## src/rtl/combination_wb_master_if.sv

```systemverilog
// combination_interface: link between the host-side master and the engine.
// Master drives config, LUT and reset requests; the slave returns results.
interface combination_interface #(
  parameter int TIME_WIDTH        = 64,
  parameter int CHANNELS_IN_WIDTH = 6,
  parameter int CHANNELS          = 16,
  parameter int ACC_WIDTH         = 32
);
  logic [TIME_WIDTH-1:0]        window;
  logic [CHANNELS_IN_WIDTH-1:0] filter_min;
  logic [CHANNELS_IN_WIDTH-1:0] filter_max;
  logic                         capture_enable;
  logic                         start_reading;
  logic [1:0]                   select_comb_fifo;
  logic                         ready_o;
  logic                         overflow;
  logic [CHANNELS_IN_WIDTH-1:0] lut_addr;
  logic [CHANNELS-1:0]          lut_dat_i;
  logic [CHANNELS-1:0]          lut_dat_o;
  logic [1:0]                   lut_WrRd;
  logic                         lut_ack;
  logic                         reset_comb;
  logic                         reset_comb_done;
  logic                         ready_i;
  logic                         comb_out_vd;
  logic [CHANNELS-1:0]          comb_value;
  logic [ACC_WIDTH-1:0]         comb_count;

  modport master (
    output window, filter_min, filter_max, capture_enable,
    output start_reading, select_comb_fifo, lut_addr, lut_dat_i,
    output lut_WrRd, reset_comb, ready_i,
    input  ready_o, overflow, lut_dat_o, lut_ack, reset_comb_done,
    input  comb_out_vd, comb_value, comb_count
  );

  modport slave (
    input  window, filter_min, filter_max, capture_enable,
    input  start_reading, select_comb_fifo, lut_addr, lut_dat_i,
    input  lut_WrRd, reset_comb, ready_i,
    output ready_o, overflow, lut_dat_o, lut_ack, reset_comb_done,
    output comb_out_vd, comb_value, comb_count
  );
endinterface

```

## src/rtl/combination_wb_master.sv

```systemverilog
// combination_wb_master: Wishbone register front-end for the combination engine.
// Define COMB_WB_TIMEOUT_EN to abort stuck LUT/reset handshakes.
module combination_wb_master #(
  parameter int TIME_WIDTH        = 64,
  parameter int CHANNELS_IN_WIDTH = 6,
  parameter int CHANNELS          = 16,
  parameter int ACC_WIDTH         = 32,
  parameter int TIMEOUT_CYCLES    = 1024
) (
  input  logic        clk,
  input  logic        rst,
  input  logic        wb_cyc,
  input  logic        wb_stb,
  input  logic        wb_we,
  input  logic [7:0]  wb_adr,
  input  logic [31:0] wb_dat_i,
  output logic [31:0] wb_dat_o,
  output logic        wb_ack,
  combination_interface.master comb
);
  localparam int AW = CHANNELS_IN_WIDTH;
  localparam logic [5:0] A_STAT = 6'h00;
  localparam logic [5:0] A_CTRL = 6'h01;
  localparam logic [5:0] A_WLO  = 6'h02;
  localparam logic [5:0] A_WHI  = 6'h03;
  localparam logic [5:0] A_FILT = 6'h04;
  localparam logic [5:0] A_LADR = 6'h05;
  localparam logic [5:0] A_LDAT = 6'h06;
  localparam logic [5:0] A_LCMD = 6'h07;
  localparam logic [5:0] A_RVAL = 6'h08;
  localparam logic [5:0] A_RCNT = 6'h09;

  typedef enum logic {L_IDLE, L_REQ} lut_st_t;
  typedef enum logic {R_IDLE, R_RST} rst_st_t;

  lut_st_t lut_st, lut_st_n;
  rst_st_t rst_st, rst_st_n;

  logic [5:0]            a;
  logic                  req, wr, pop, clr;
  logic                  wr_ctrl, wr_cmd;
  logic                  lut_busy, rst_busy;
  logic                  lut_tmo, rst_tmo, tmo_set;
  logic                  capture, rv_n, ready_n;
  logic [31:0]           rdata;
  logic [63:0]           win64;
  logic                  unused_adr;

  logic [TIME_WIDTH-1:0] window_q;
  logic [31:0]           win_lo_q;
  logic [AW-1:0]         fmin_q, fmax_q, ladr_q;
  logic                  cap_q, start_q, lut_wr_q;
  logic [1:0]            sel_q;
  logic [CHANNELS-1:0]   ldat_q, lrd_q, rval_q;
  logic [ACC_WIDTH-1:0]  rcnt_q;
  logic                  ovf_q, tmo_q, rv_q, ready_q;

  assign a          = wb_adr[7:2];
  assign unused_adr = ^wb_adr[1:0];
  assign req        = wb_cyc & wb_stb;
  assign wr         = req & wb_we & wb_ack;
  assign pop        = req & ~wb_we & wb_ack & (a == A_RCNT);
  assign wr_ctrl    = wr & (a == A_CTRL);
  assign wr_cmd     = wr & (a == A_LCMD);
  assign clr        = wr_ctrl & wb_dat_i[8];
  assign lut_busy   = lut_st == L_REQ;
  assign rst_busy   = rst_st == R_RST;
  assign capture    = comb.comb_out_vd & ready_q;
  assign win64      = 64'(window_q);

`ifdef COMB_WB_TIMEOUT_EN
  localparam logic [31:0] TMO_LAST = 32'(TIMEOUT_CYCLES - 1);
  logic [31:0] lut_cnt, rst_cnt;

  // Dwell counters for each pending handshake, cleared while idle.
  always_ff @(posedge clk or posedge rst) begin
    if (rst) begin
      lut_cnt <= '0;
      rst_cnt <= '0;
    end else begin
      lut_cnt <= lut_busy ? lut_cnt + 32'd1 : '0;
      rst_cnt <= rst_busy ? rst_cnt + 32'd1 : '0;
    end
  end

  assign lut_tmo = lut_busy & (lut_cnt == TMO_LAST);
  assign rst_tmo = rst_busy & (rst_cnt == TMO_LAST);
  assign tmo_set = (lut_tmo & ~comb.lut_ack)
                 | (rst_tmo & ~comb.reset_comb_done);
`else
  logic unused_tmo;
  assign unused_tmo = ^TIMEOUT_CYCLES;
  assign lut_tmo    = 1'b0;
  assign rst_tmo    = 1'b0;
  assign tmo_set    = 1'b0;
`endif

  // State registers for both handshake FSMs.
  always_ff @(posedge clk or posedge rst) begin
    if (rst) begin
      lut_st <= L_IDLE;
      rst_st <= R_IDLE;
    end else begin
      lut_st <= lut_st_n;
      rst_st <= rst_st_n;
    end
  end

  // LUT FSM: one request outstanding; new commands ignored while busy.
  always_comb begin
    lut_st_n = lut_st;
    unique case (lut_st)
      L_IDLE: if (wr_cmd && (wb_dat_i[0] || wb_dat_i[1])) lut_st_n = L_REQ;
      L_REQ:  if (comb.lut_ack || lut_tmo) lut_st_n = L_IDLE;
    endcase
  end

  // Reset FSM: hold reset_comb until the engine reports done.
  always_comb begin
    rst_st_n = rst_st;
    unique case (rst_st)
      R_IDLE: if (wr_ctrl && wb_dat_i[2]) rst_st_n = R_RST;
      R_RST:  if (comb.reset_comb_done || rst_tmo) rst_st_n = R_IDLE;
    endcase
  end

  // Holding register bookkeeping: flush beats capture beats pop.
  always_comb begin
    rv_n = rv_q;
    if (rst_busy)     rv_n = 1'b0;
    else if (capture) rv_n = 1'b1;
    else if (pop)     rv_n = 1'b0;
    ready_n = ~rv_n & (rst_st_n != R_RST);
  end

  // Register file writes, sticky flags and result capture.
  always_ff @(posedge clk or posedge rst) begin
    if (rst) begin
      window_q <= '0;
      win_lo_q <= '0;
      fmin_q   <= '0;
      fmax_q   <= '0;
      cap_q    <= 1'b0;
      start_q  <= 1'b0;
      sel_q    <= '0;
      ladr_q   <= '0;
      ldat_q   <= '0;
      lrd_q    <= '0;
      lut_wr_q <= 1'b0;
      ovf_q    <= 1'b0;
      tmo_q    <= 1'b0;
      rv_q     <= 1'b0;
      ready_q  <= 1'b0;
      rval_q   <= '0;
      rcnt_q   <= '0;
    end else begin
      start_q <= wr_ctrl & wb_dat_i[1];
      if (wr && a == A_WLO) win_lo_q <= wb_dat_i;
      if (wr && a == A_WHI) window_q <= TIME_WIDTH'({wb_dat_i, win_lo_q});
      if (wr && a == A_FILT) begin
        fmin_q <= AW'(wb_dat_i[7:0]);
        fmax_q <= AW'(wb_dat_i[15:8]);
      end
      if (rst_busy)     cap_q <= 1'b0;
      else if (wr_ctrl) cap_q <= wb_dat_i[0];
      if (wr_ctrl) sel_q <= wb_dat_i[5:4];
      if (wr && a == A_LADR && !lut_busy) ladr_q <= AW'(wb_dat_i);
      if (wr && a == A_LDAT && !lut_busy) ldat_q <= CHANNELS'(wb_dat_i);
      if (!lut_busy && lut_st_n == L_REQ) lut_wr_q <= wb_dat_i[0];
      if (lut_busy && comb.lut_ack && !lut_wr_q) lrd_q <= comb.lut_dat_o;
      ovf_q   <= comb.overflow | (ovf_q & ~clr);
      tmo_q   <= tmo_set | (tmo_q & ~clr);
      rv_q    <= rv_n;
      ready_q <= ready_n;
      if (capture) begin
        rval_q <= comb.comb_value;
        rcnt_q <= comb.comb_count;
      end
    end
  end

  // Read data mux; unmapped addresses return zero.
  always_comb begin
    rdata = '0;
    case (a)
      A_STAT: rdata = {26'b0, tmo_q, rv_q, lut_busy, rst_busy,
                       ovf_q, comb.ready_o};
      A_CTRL: rdata = {26'b0, sel_q, 3'b0, cap_q};
      A_WLO:  rdata = win64[31:0];
      A_WHI:  rdata = win64[63:32];
      A_FILT: rdata = {16'b0, 8'(fmax_q), 8'(fmin_q)};
      A_LADR: rdata = 32'(ladr_q);
      A_LDAT: rdata = 32'(lrd_q);
      A_RVAL: rdata = 32'(rval_q);
      A_RCNT: rdata = 32'(rcnt_q);
      default: rdata = '0;
    endcase
  end

  // Single-cycle ack one clock after the request; data rides with ack.
  always_ff @(posedge clk or posedge rst) begin
    if (rst) begin
      wb_ack   <= 1'b0;
      wb_dat_o <= '0;
    end else begin
      wb_ack   <= req & ~wb_ack;
      wb_dat_o <= (req & ~wb_ack) ? rdata : '0;
    end
  end

  assign comb.window           = window_q;
  assign comb.filter_min       = fmin_q;
  assign comb.filter_max       = fmax_q;
  assign comb.capture_enable   = cap_q & ~rst_busy;
  assign comb.start_reading    = start_q;
  assign comb.select_comb_fifo = sel_q;
  assign comb.lut_addr         = ladr_q;
  assign comb.lut_dat_i        = ldat_q;
  assign comb.lut_WrRd         = lut_busy ? (lut_wr_q ? 2'b10 : 2'b01)
                                          : 2'b00;
  assign comb.reset_comb       = rst_busy;
  assign comb.ready_i          = ready_q;
endmodule
```

## src/flat_wrapper.sv

```systemverilog
// flat-port wrapper written by rule: the top's interface ports become plain ports
module combination_wb_master_flat 
#(
  parameter int TIME_WIDTH        = 64,
  parameter int CHANNELS_IN_WIDTH = 6,
  parameter int CHANNELS          = 16,
  parameter int ACC_WIDTH         = 32,
  parameter int TIMEOUT_CYCLES    = 1024
)
  (clk, rst, wb_cyc, wb_stb, wb_we, wb_adr, wb_dat_i, wb_dat_o, wb_ack, comb_window, comb_filter_min, comb_filter_max, comb_capture_enable, comb_start_reading, comb_select_comb_fifo, comb_lut_addr, comb_lut_dat_i, comb_lut_WrRd, comb_reset_comb, comb_ready_i, comb_ready_o, comb_overflow, comb_lut_dat_o, comb_lut_ack, comb_reset_comb_done, comb_comb_out_vd, comb_comb_value, comb_comb_count);
  combination_interface #(.TIME_WIDTH(TIME_WIDTH), .CHANNELS_IN_WIDTH(CHANNELS_IN_WIDTH), .CHANNELS(CHANNELS), .ACC_WIDTH(ACC_WIDTH)) comb_i ();
  input  logic clk;
  input  logic rst;
  input  logic wb_cyc;
  input  logic wb_stb;
  input  logic wb_we;
  input  logic [7:0] wb_adr;
  input  logic [31:0] wb_dat_i;
  output logic [31:0] wb_dat_o;
  output logic wb_ack;
  output wire logic [$bits(comb_i.window)-1:0] comb_window;
  output wire logic [$bits(comb_i.filter_min)-1:0] comb_filter_min;
  output wire logic [$bits(comb_i.filter_max)-1:0] comb_filter_max;
  output wire logic [$bits(comb_i.capture_enable)-1:0] comb_capture_enable;
  output wire logic [$bits(comb_i.start_reading)-1:0] comb_start_reading;
  output wire logic [$bits(comb_i.select_comb_fifo)-1:0] comb_select_comb_fifo;
  output wire logic [$bits(comb_i.lut_addr)-1:0] comb_lut_addr;
  output wire logic [$bits(comb_i.lut_dat_i)-1:0] comb_lut_dat_i;
  output wire logic [$bits(comb_i.lut_WrRd)-1:0] comb_lut_WrRd;
  output wire logic [$bits(comb_i.reset_comb)-1:0] comb_reset_comb;
  output wire logic [$bits(comb_i.ready_i)-1:0] comb_ready_i;
  input wire logic [$bits(comb_i.ready_o)-1:0] comb_ready_o;
  input wire logic [$bits(comb_i.overflow)-1:0] comb_overflow;
  input wire logic [$bits(comb_i.lut_dat_o)-1:0] comb_lut_dat_o;
  input wire logic [$bits(comb_i.lut_ack)-1:0] comb_lut_ack;
  input wire logic [$bits(comb_i.reset_comb_done)-1:0] comb_reset_comb_done;
  input wire logic [$bits(comb_i.comb_out_vd)-1:0] comb_comb_out_vd;
  input wire logic [$bits(comb_i.comb_value)-1:0] comb_comb_value;
  input wire logic [$bits(comb_i.comb_count)-1:0] comb_comb_count;
  assign comb_window = comb_i.window;
  assign comb_filter_min = comb_i.filter_min;
  assign comb_filter_max = comb_i.filter_max;
  assign comb_capture_enable = comb_i.capture_enable;
  assign comb_start_reading = comb_i.start_reading;
  assign comb_select_comb_fifo = comb_i.select_comb_fifo;
  assign comb_lut_addr = comb_i.lut_addr;
  assign comb_lut_dat_i = comb_i.lut_dat_i;
  assign comb_lut_WrRd = comb_i.lut_WrRd;
  assign comb_reset_comb = comb_i.reset_comb;
  assign comb_ready_i = comb_i.ready_i;
  assign comb_i.ready_o = comb_ready_o;
  assign comb_i.overflow = comb_overflow;
  assign comb_i.lut_dat_o = comb_lut_dat_o;
  assign comb_i.lut_ack = comb_lut_ack;
  assign comb_i.reset_comb_done = comb_reset_comb_done;
  assign comb_i.comb_out_vd = comb_comb_out_vd;
  assign comb_i.comb_value = comb_comb_value;
  assign comb_i.comb_count = comb_comb_count;
  combination_wb_master #(.TIME_WIDTH(TIME_WIDTH), .CHANNELS_IN_WIDTH(CHANNELS_IN_WIDTH), .CHANNELS(CHANNELS), .ACC_WIDTH(ACC_WIDTH), .TIMEOUT_CYCLES(TIMEOUT_CYCLES)) u_core (.clk(clk), .rst(rst), .wb_cyc(wb_cyc), .wb_stb(wb_stb), .wb_we(wb_we), .wb_adr(wb_adr), .wb_dat_i(wb_dat_i), .wb_dat_o(wb_dat_o), .wb_ack(wb_ack), .comb(comb_i));
endmodule
```

## config.mk

```make
export PLATFORM = ihp-sg13g2
export DESIGN_NAME = combination_wb_master_flat
export DESIGN_NICKNAME = d
export VERILOG_FILES = /design/src/rtl/combination_wb_master_if.sv /design/src/rtl/combination_wb_master.sv /design/src/flat_wrapper.sv
export SDC_FILE = /design/constraint.sdc
export NUM_CORES = 1
export LEC_CHECK = 0
export ABC_AREA = 1
export BUFFER_PORTS_ARGS = -buffer_cell sg13g2_buf_2
export CAP_MARGIN = 20
export CORE_MARGIN = 20
export CORE_UTILIZATION = 55
export DETAILED_ROUTE_END_ITERATION = 16
export GPL_TIMING_DRIVEN = 0
export PLACE_DENSITY_LB_ADDON = 0.3
export SLEW_MARGIN = 30
export SYNTH_ARGS = -nofsm -noshare
export SYNTH_HDL_FRONTEND = slang
export SYNTH_SLANG_ARGS = --single-unit
```

## constraint.sdc

```tcl
create_clock -name clk -period 7.97 [get_ports clk]
set_clock_uncertainty 0.05 [all_clocks]
set_input_delay 0.3985 -clock clk [delete_from_list [all_inputs] [get_ports clk]]
set_output_delay 0.3985 -clock clk [all_outputs]
set_load 0.02 [all_outputs]
```

==> flow_summary.toml, run 1 <==
[critical_path]
critical_path_arrival_ps = 2110
path_class = "in2reg"
required_ps = 8070
critPathCaptureType = "flop"
start_kind = "primary input"
crit_path_max_fanout = 8

[logic_synthesis]
synth.distinct_cells = 26
syn-instance-count = 902
synth_warnings = 1
syn_nets = 1016
yosysSeqAreaShare_pct = 63.9
syn-cell-area_um2 = 18300
ys_ff_latch = 238
syn-mean-instance-area_um2 = 20.2

[layout]
finish.net_count = 1397
fillers = 1395
post-route-util_pct = 70.7
final_cell_mix = "buf_2 (262), dfrbpq_1 (238), nand2_1 (155)"
drive_gt1_share_pct = 27.2
mostFrequentLayoutCell = "buf_2"
stdcell_count = 1284
area_delta_synth_final_pct = 25.1
antenna_cells = 0

[clock_tree]
clkLatencyLatePin_ps = 290
path_clk_slew_ps = 30
hold_buffers = 0
cts_resized = 0
cts_buffers = 39
htreeDepth = 3
cts_setup_buffers = 0
numClockSinks = 238
clock-root-buffer = "buf_8"
cts_tree = "built"
clk_path_buf_depth = 3

[placed_design]
dpl.cell_count = 1242
port_buffers = 250
hpwl_um = 38000
gp_congestion = 0.551

[floorplan]
num_rows = 47
die_y_um = 222
die_w_um = 222
io_pins = 253
nWellTaps = 0
coreArea_um2 = 32300
start_util_pct = 56.5
die_area_um2 = 49400

[routing]
drtIter0Drc = 519
post-route-drc-count = 0
drtAntennaViolNets = 0
wl_um = 48300
routedWlPerCell_um = 37.6
route.metal3.wl_um = 22200
vias = 8169
viasPerCell = 6.36
wl_metal4_um = 2350
metal2_length_um = 23700
drt_first_pass_iters = 5

[timing]
hold_viol = 0
tightestPinTransition_ps = 347
drv_fanout = 0
fmax_ghz = 0.498
slew_headroom_pct = 86.1
post-route-min-period_ps = 2010
worst_hold_slack_ps = 216
rsz0062_at_grt = "false"
setup-tns-final_ps = 0
finalMaxSlewViolations = 0
setup_viol = 0
final.period_utilization_pct = 25.2

[pwr]
powerDensity_nw_per_um2 = 133
totalPowerFinal_w = 0.00303
ir_drop_mv = 2.00
leakage_nw = 776

[outcome]
status = "complete, no violations"

[global_routing]
grtUsageTotal_pct = 12.8
grt_pass1_wl_um = 68300
grt_max_degree = 9
gr-total-overflow = 0
grt_antenna_before_repair = 0
grt_pass1_vias = 8448

[job]
max-cap-violations = 0

[min_path]
hold_class = "in2reg"
-- cell families after synthesis --
family / share of synthesized area (%)
compound gates: 9.92
buf+inv: 6.01
flops: 63.9
mux: 8.65
simple gates: 11.6
-- cell type report --
cell class | instances | area [um^2] | area share [%]
Sequential cell | 238 | 11700 | 51.0
Multi-Input combinational cell | 543 | 5500 | 24.1
Timing Repair Buffer | 340 | 2920 | 12.8
Clock buffer | 41 | 1660 | 7.28
Buffer | 55 | 735 | 3.22
Inverter | 66 | 363 | 1.59
Clock inverter | 1 | 7.26 | 0.0318
-- worst max-delay path: stages --
cell	delay, ps
buf_2	80
nor2_2	110
inv_2	60
buf_4	80
buf_1	160
nor2_2	140
buf_4	130
buf_1	260
buf_4	200
buf_1	270
nand2_1	120
a21oi_1	100
-- registers in the layout, indices dropped and copies added (netlist names) --
register and count:
u_core.lut_wr_q 1, u_core.rval_q 16, u_core.rcnt_q 32, u_core.comb.lut_addr 6, u_core.wb_ack 1, u_core.comb.filter_min 6, u_core.comb.reset_comb 1, u_core.comb.start_reading 1
u_core.comb.ready_i 1, u_core.comb.lut_dat_i 16, u_core.cap_q 1, u_core.win_lo_q 32, u_core.comb.filter_max 6, u_core.lrd_q 16, u_core.ovf_q 1, u_core.lut_busy 1
u_core.tmo_q 1, u_core.rv_q 1, u_core.comb.window 64, u_core.comb.select_comb_fifo 2, u_core.wb_dat_o 32
-- power by group --
part | internal [W] | switching [W]
combinational | 0.0000935 | 0.0000797
sequential | 0.00180 | 0.0000473
clock | 0.000666 | 0.000351
-- worst paths after layout --
kind                                        start                endpoint  slack, ps  cells past startpoint
max reg2reg                         u_core.wb_ack  u_core.comb.window[62]       6190                     10
min reg2reg                u_core.comb.reset_comb             u_core.rv_q        240                      1
max in group asynchronous                     rst         u_core.lrd_q[9]       6370                      7
min in group asynchronous                     rst      u_core.win_lo_q[9]        680                      4
min                          comb_reset_comb_done  u_core.comb.reset_comb        220                      2
max                                     wb_adr[5]     u_core.wb_dat_o[16]       5960                     12
-- metal layers --
metal / vias to the layer above / global-route usage [%] / part of all wire, %
Metal5: - / 0 / 0
Metal3: 259 / 20.8 / 46
Metal4: 0 / 0.800 / 4.9
Metal1: 3988 / - / -
Metal2: 3922 / 30.6 / 49
-- synthesized netlist by cell type --
library cell,instances,share of area (%)
buf_2,12,0.60
nand2_1,155,6.2
mux2_1,87,8.6
nor2b_1,20,0.99
nor3_1,19,0.94
nor2_1,41,1.6
nand2b_1,1,0.050
nand2_2,5,0.30
a22oi_1,47,2.8
inv_2,2,0.079
inv_1,64,1.9
a21oi_1,35,1.7
nand4_1,4,0.24
buf_1,14,0.56
and2_1,2,0.099
nor3_2,2,0.18
buf_8,8,1.0
buf_4,20,1.6
nand3b_1,1,0.070
and3_1,2,0.14
dfrbpq_1,238,64
a21o_1,1,0.070
nor2_2,7,0.42
buf_16,1,0.25
o21ai_1,107,5.3
nand3_1,7,0.35
-- per-stage QoR --
step                      setup WS (ps)  area, um^2
final                              5960       22900
after global routing               5870       22900
after detailed placement           5710       21200
after CTS                          6020       22900
after floorplan                    3290       18300
after global placement             1790       20500
Note: power is estimated with default switching activity, not from simulation.
==> run 2, diff against run 1 <==
--- a/config.mk
+++ b/config.mk
@@ -9,7 +9,7 @@
 export BUFFER_PORTS_ARGS = -buffer_cell sg13g2_buf_2
 export CAP_MARGIN = 20
 export CORE_MARGIN = 20
-export CORE_UTILIZATION = 55
+export CORE_UTILIZATION = 54
 export DETAILED_ROUTE_END_ITERATION = 16
 export GPL_TIMING_DRIVEN = 0
 export PLACE_DENSITY_LB_ADDON = 0.3
==> constraint.sdc (replaced) <==
create_clock -name clk -period 1.97 [get_ports clk]
set_clock_uncertainty 0.05 [all_clocks]
set_input_delay 0.0985 -clock clk [delete_from_list [all_inputs] [get_ports clk]]
set_output_delay 0.0985 -clock clk [all_outputs]
set_load 0.02 [all_outputs]
==> run 2 against run 1 <==
Global-route usage rose by 0.53 points. Register-to-register slack worse by 6000 ps. Worst hold slack got worse by 190 ps. Clock-buffer cell count unchanged. First-iteration DRC count rose by 5.8%. Critical path depth stayed put. Core utilization is 4.0 points higher. Critical path type unchanged.
==> flow_summary.toml, run 2 (synthesis results as in run 1) <==
[timing]
fin_ws_ps = 133
finalMaxSlewViolations = 0
fmax_ghz = 0.545
tightestPinTransition_ps = 323
post-route-min-period_ps = 1840
setup_viol = 0
rsz0062_at_grt = "false"
setup-tns-final_ps = 0
hold_viol = 0
drv_fanout = 0
final.period_utilization_pct = 93.2
slew_headroom_pct = 87.1
worst_hold_slack_ps = 28.5

[routing]
vias = 8733
post-route-drc-count = 0
routedWlPerCell_um = 37.4
drtIter0Drc = 549
viasPerCell = 6.36
wl_um = 51400
drt_first_pass_iters = 5
route.metal3.wl_um = 22800
metal2_length_um = 25900
drtAntennaViolNets = 0
wl_metal4_um = 2690

[pwr]
power_frac_clock_pct = 33.2
leakage_nw = 739
p_int_w = 0.0104
power_switching_w = 0.00198
totalPowerFinal_w = 0.0124
powerDensity_nw_per_um2 = 510
comb_power_share_pct = 6.7
pwr-share-seq_pct = 60.2
ir_drop_mv = 10.1
switching_share_pct = 15.9

[layout]
antenna_cells = 0
post-route-util_pct = 74.7
area_delta_synth_final_pct = 33.3
mostFrequentLayoutCell = "buf_2"
largest_reg_flops = 64
seqCellArea_um2 = 11700
fillers = 1275
final_cell_mix = "buf_2 (262), dfrbpq_1 (238), nand2_1 (155)"
finish.net_count = 1487
multi_input_area_um2 = 5500
drive_gt1_share_pct = 25.5

[clock_tree]
cts_tree = "built"
cts_resized = 0
clock-root-buffer = "buf_8"
htreeDepth = 3
path_clk_slew_ps = 30
cts_buffers = 39
clk_path_buf_depth = 3
numClockSinks = 238
clkLatencyLatePin_ps = 290

[critical_path]
crit_path_max_fanout = 8
critPathCaptureType = "flop"
slowest_stage = "dlygate4sd3_1"
start_kind = "primary input"
required_ps = 2060
critPathTopFamily = "buffers and inverters"
crit_buf_inv = 8
cp_cell_sequence = "dlygate4sd3_1 > buf_2 > and3_1 > and2_1 > buf_2 > nand2_1 > buf_4 > buf_16 > buf_1 > buf_8 > buf_1 > o21ai_1"
max_stage_delay_ps = 350
path_class = "in2reg"
critical_path_arrival_ps = 1930

[placed_design]
pre_cts_slack_ps = -1.89
port_buffers = 250
gp_congestion = 0.581
hpwl_um = 38400

[outcome]
status = "complete, no violations"

[floorplan]
die_y_um = 224
die_area_um2 = 50100
die_w_um = 224
nWellTaps = 0
coreArea_um2 = 32600
num_rows = 47
start_util_pct = 56.1
io_pins = 253

[min_path]
hold_class = "in2reg"

[global_routing]
grt_busiest_layer = "Metal2"
grt_pass1_wl_um = 74200
gr-total-overflow = 0
grt_pass1_vias = 8984
globalRoutemetal4Util_pct = 0.955
grtUsageTotal_pct = 13.3
use_metal2_pct = 32.9
grt_max_degree = 9
grt_antenna_before_repair = 0
grt.metal3_usage_pct = 20.8

[job]
max-cap-violations = 0
[run 2: repair_timing]
| action | 4_1_cts | 5_1_grt |
|---|---|---|
| endpoints found under the hold margin | 113 | 0 |
| setup buffers | 0 | 0 |
| hold buffers | 91 | 0 |
[run 2: tightest hold or removal path: stages]
cell and delay (ps):
buf_2 60, inv_1 90, o21ai_1 80
[run 2: cell type report]
type                       count  share of cell area, %
buffer                        55                   3.02
inverter                      66                   1.51
clock buffer                  41                   6.84
clock inverter                 1                 0.0298
sequential                   238                   47.9
multi-input combinational    543                   22.6
timing repair buffer         430                   18.1
[run 2: power by group through the flow]
stage	combinational (W)	sequential (W)	clock, W
detailed placement	0.000691	0.00751	0
global placement	0.000634	0.00750	0
floorplan	0.000431	0.00747	0
CTS	0.000819	0.00746	0.00409
global route	0.000889	0.00750	0.00426
finish	0.000829	0.00747	0.00412
[run 2: path summary, 6_finish.rpt]
| check | start | to | slack, ps | cells after the start |
|---|---|---|---|---|
| setup / recovery | wb_stb | u_core.comb.window[57] | 130 | 12 |
| hold reg to reg | u_core.tmo_q | u_core.tmo_q | 230 | 2 |
| setup reg to reg | u_core.wb_ack | u_core.comb.window[57] | 170 | 10 |
| max in group asynchronous | rst | u_core.win_lo_q[24] | 690 | 7 |
| min in group asynchronous | rst | u_core.comb.lut_dat_i[9] | 400 | 4 |
| hold / removal | wb_dat_i[13] | u_core.comb.filter_max[5] | 30 | 3 |
[run 2: layer usage]
layer,vias to the layer above,part of all wire [%]
Metal5,-,0.0039
Metal4,2,5.2
Metal3,319,44
Metal2,4246,50
Metal1,4166,-
[run 2: stage by stage]
step                instances  area [um^2]
detailed placement       1241        21200
finish                   1374        24300
CTS                      1374        24300
floorplan                 902        18300
global placement         1152        20500
global route             1374        24300
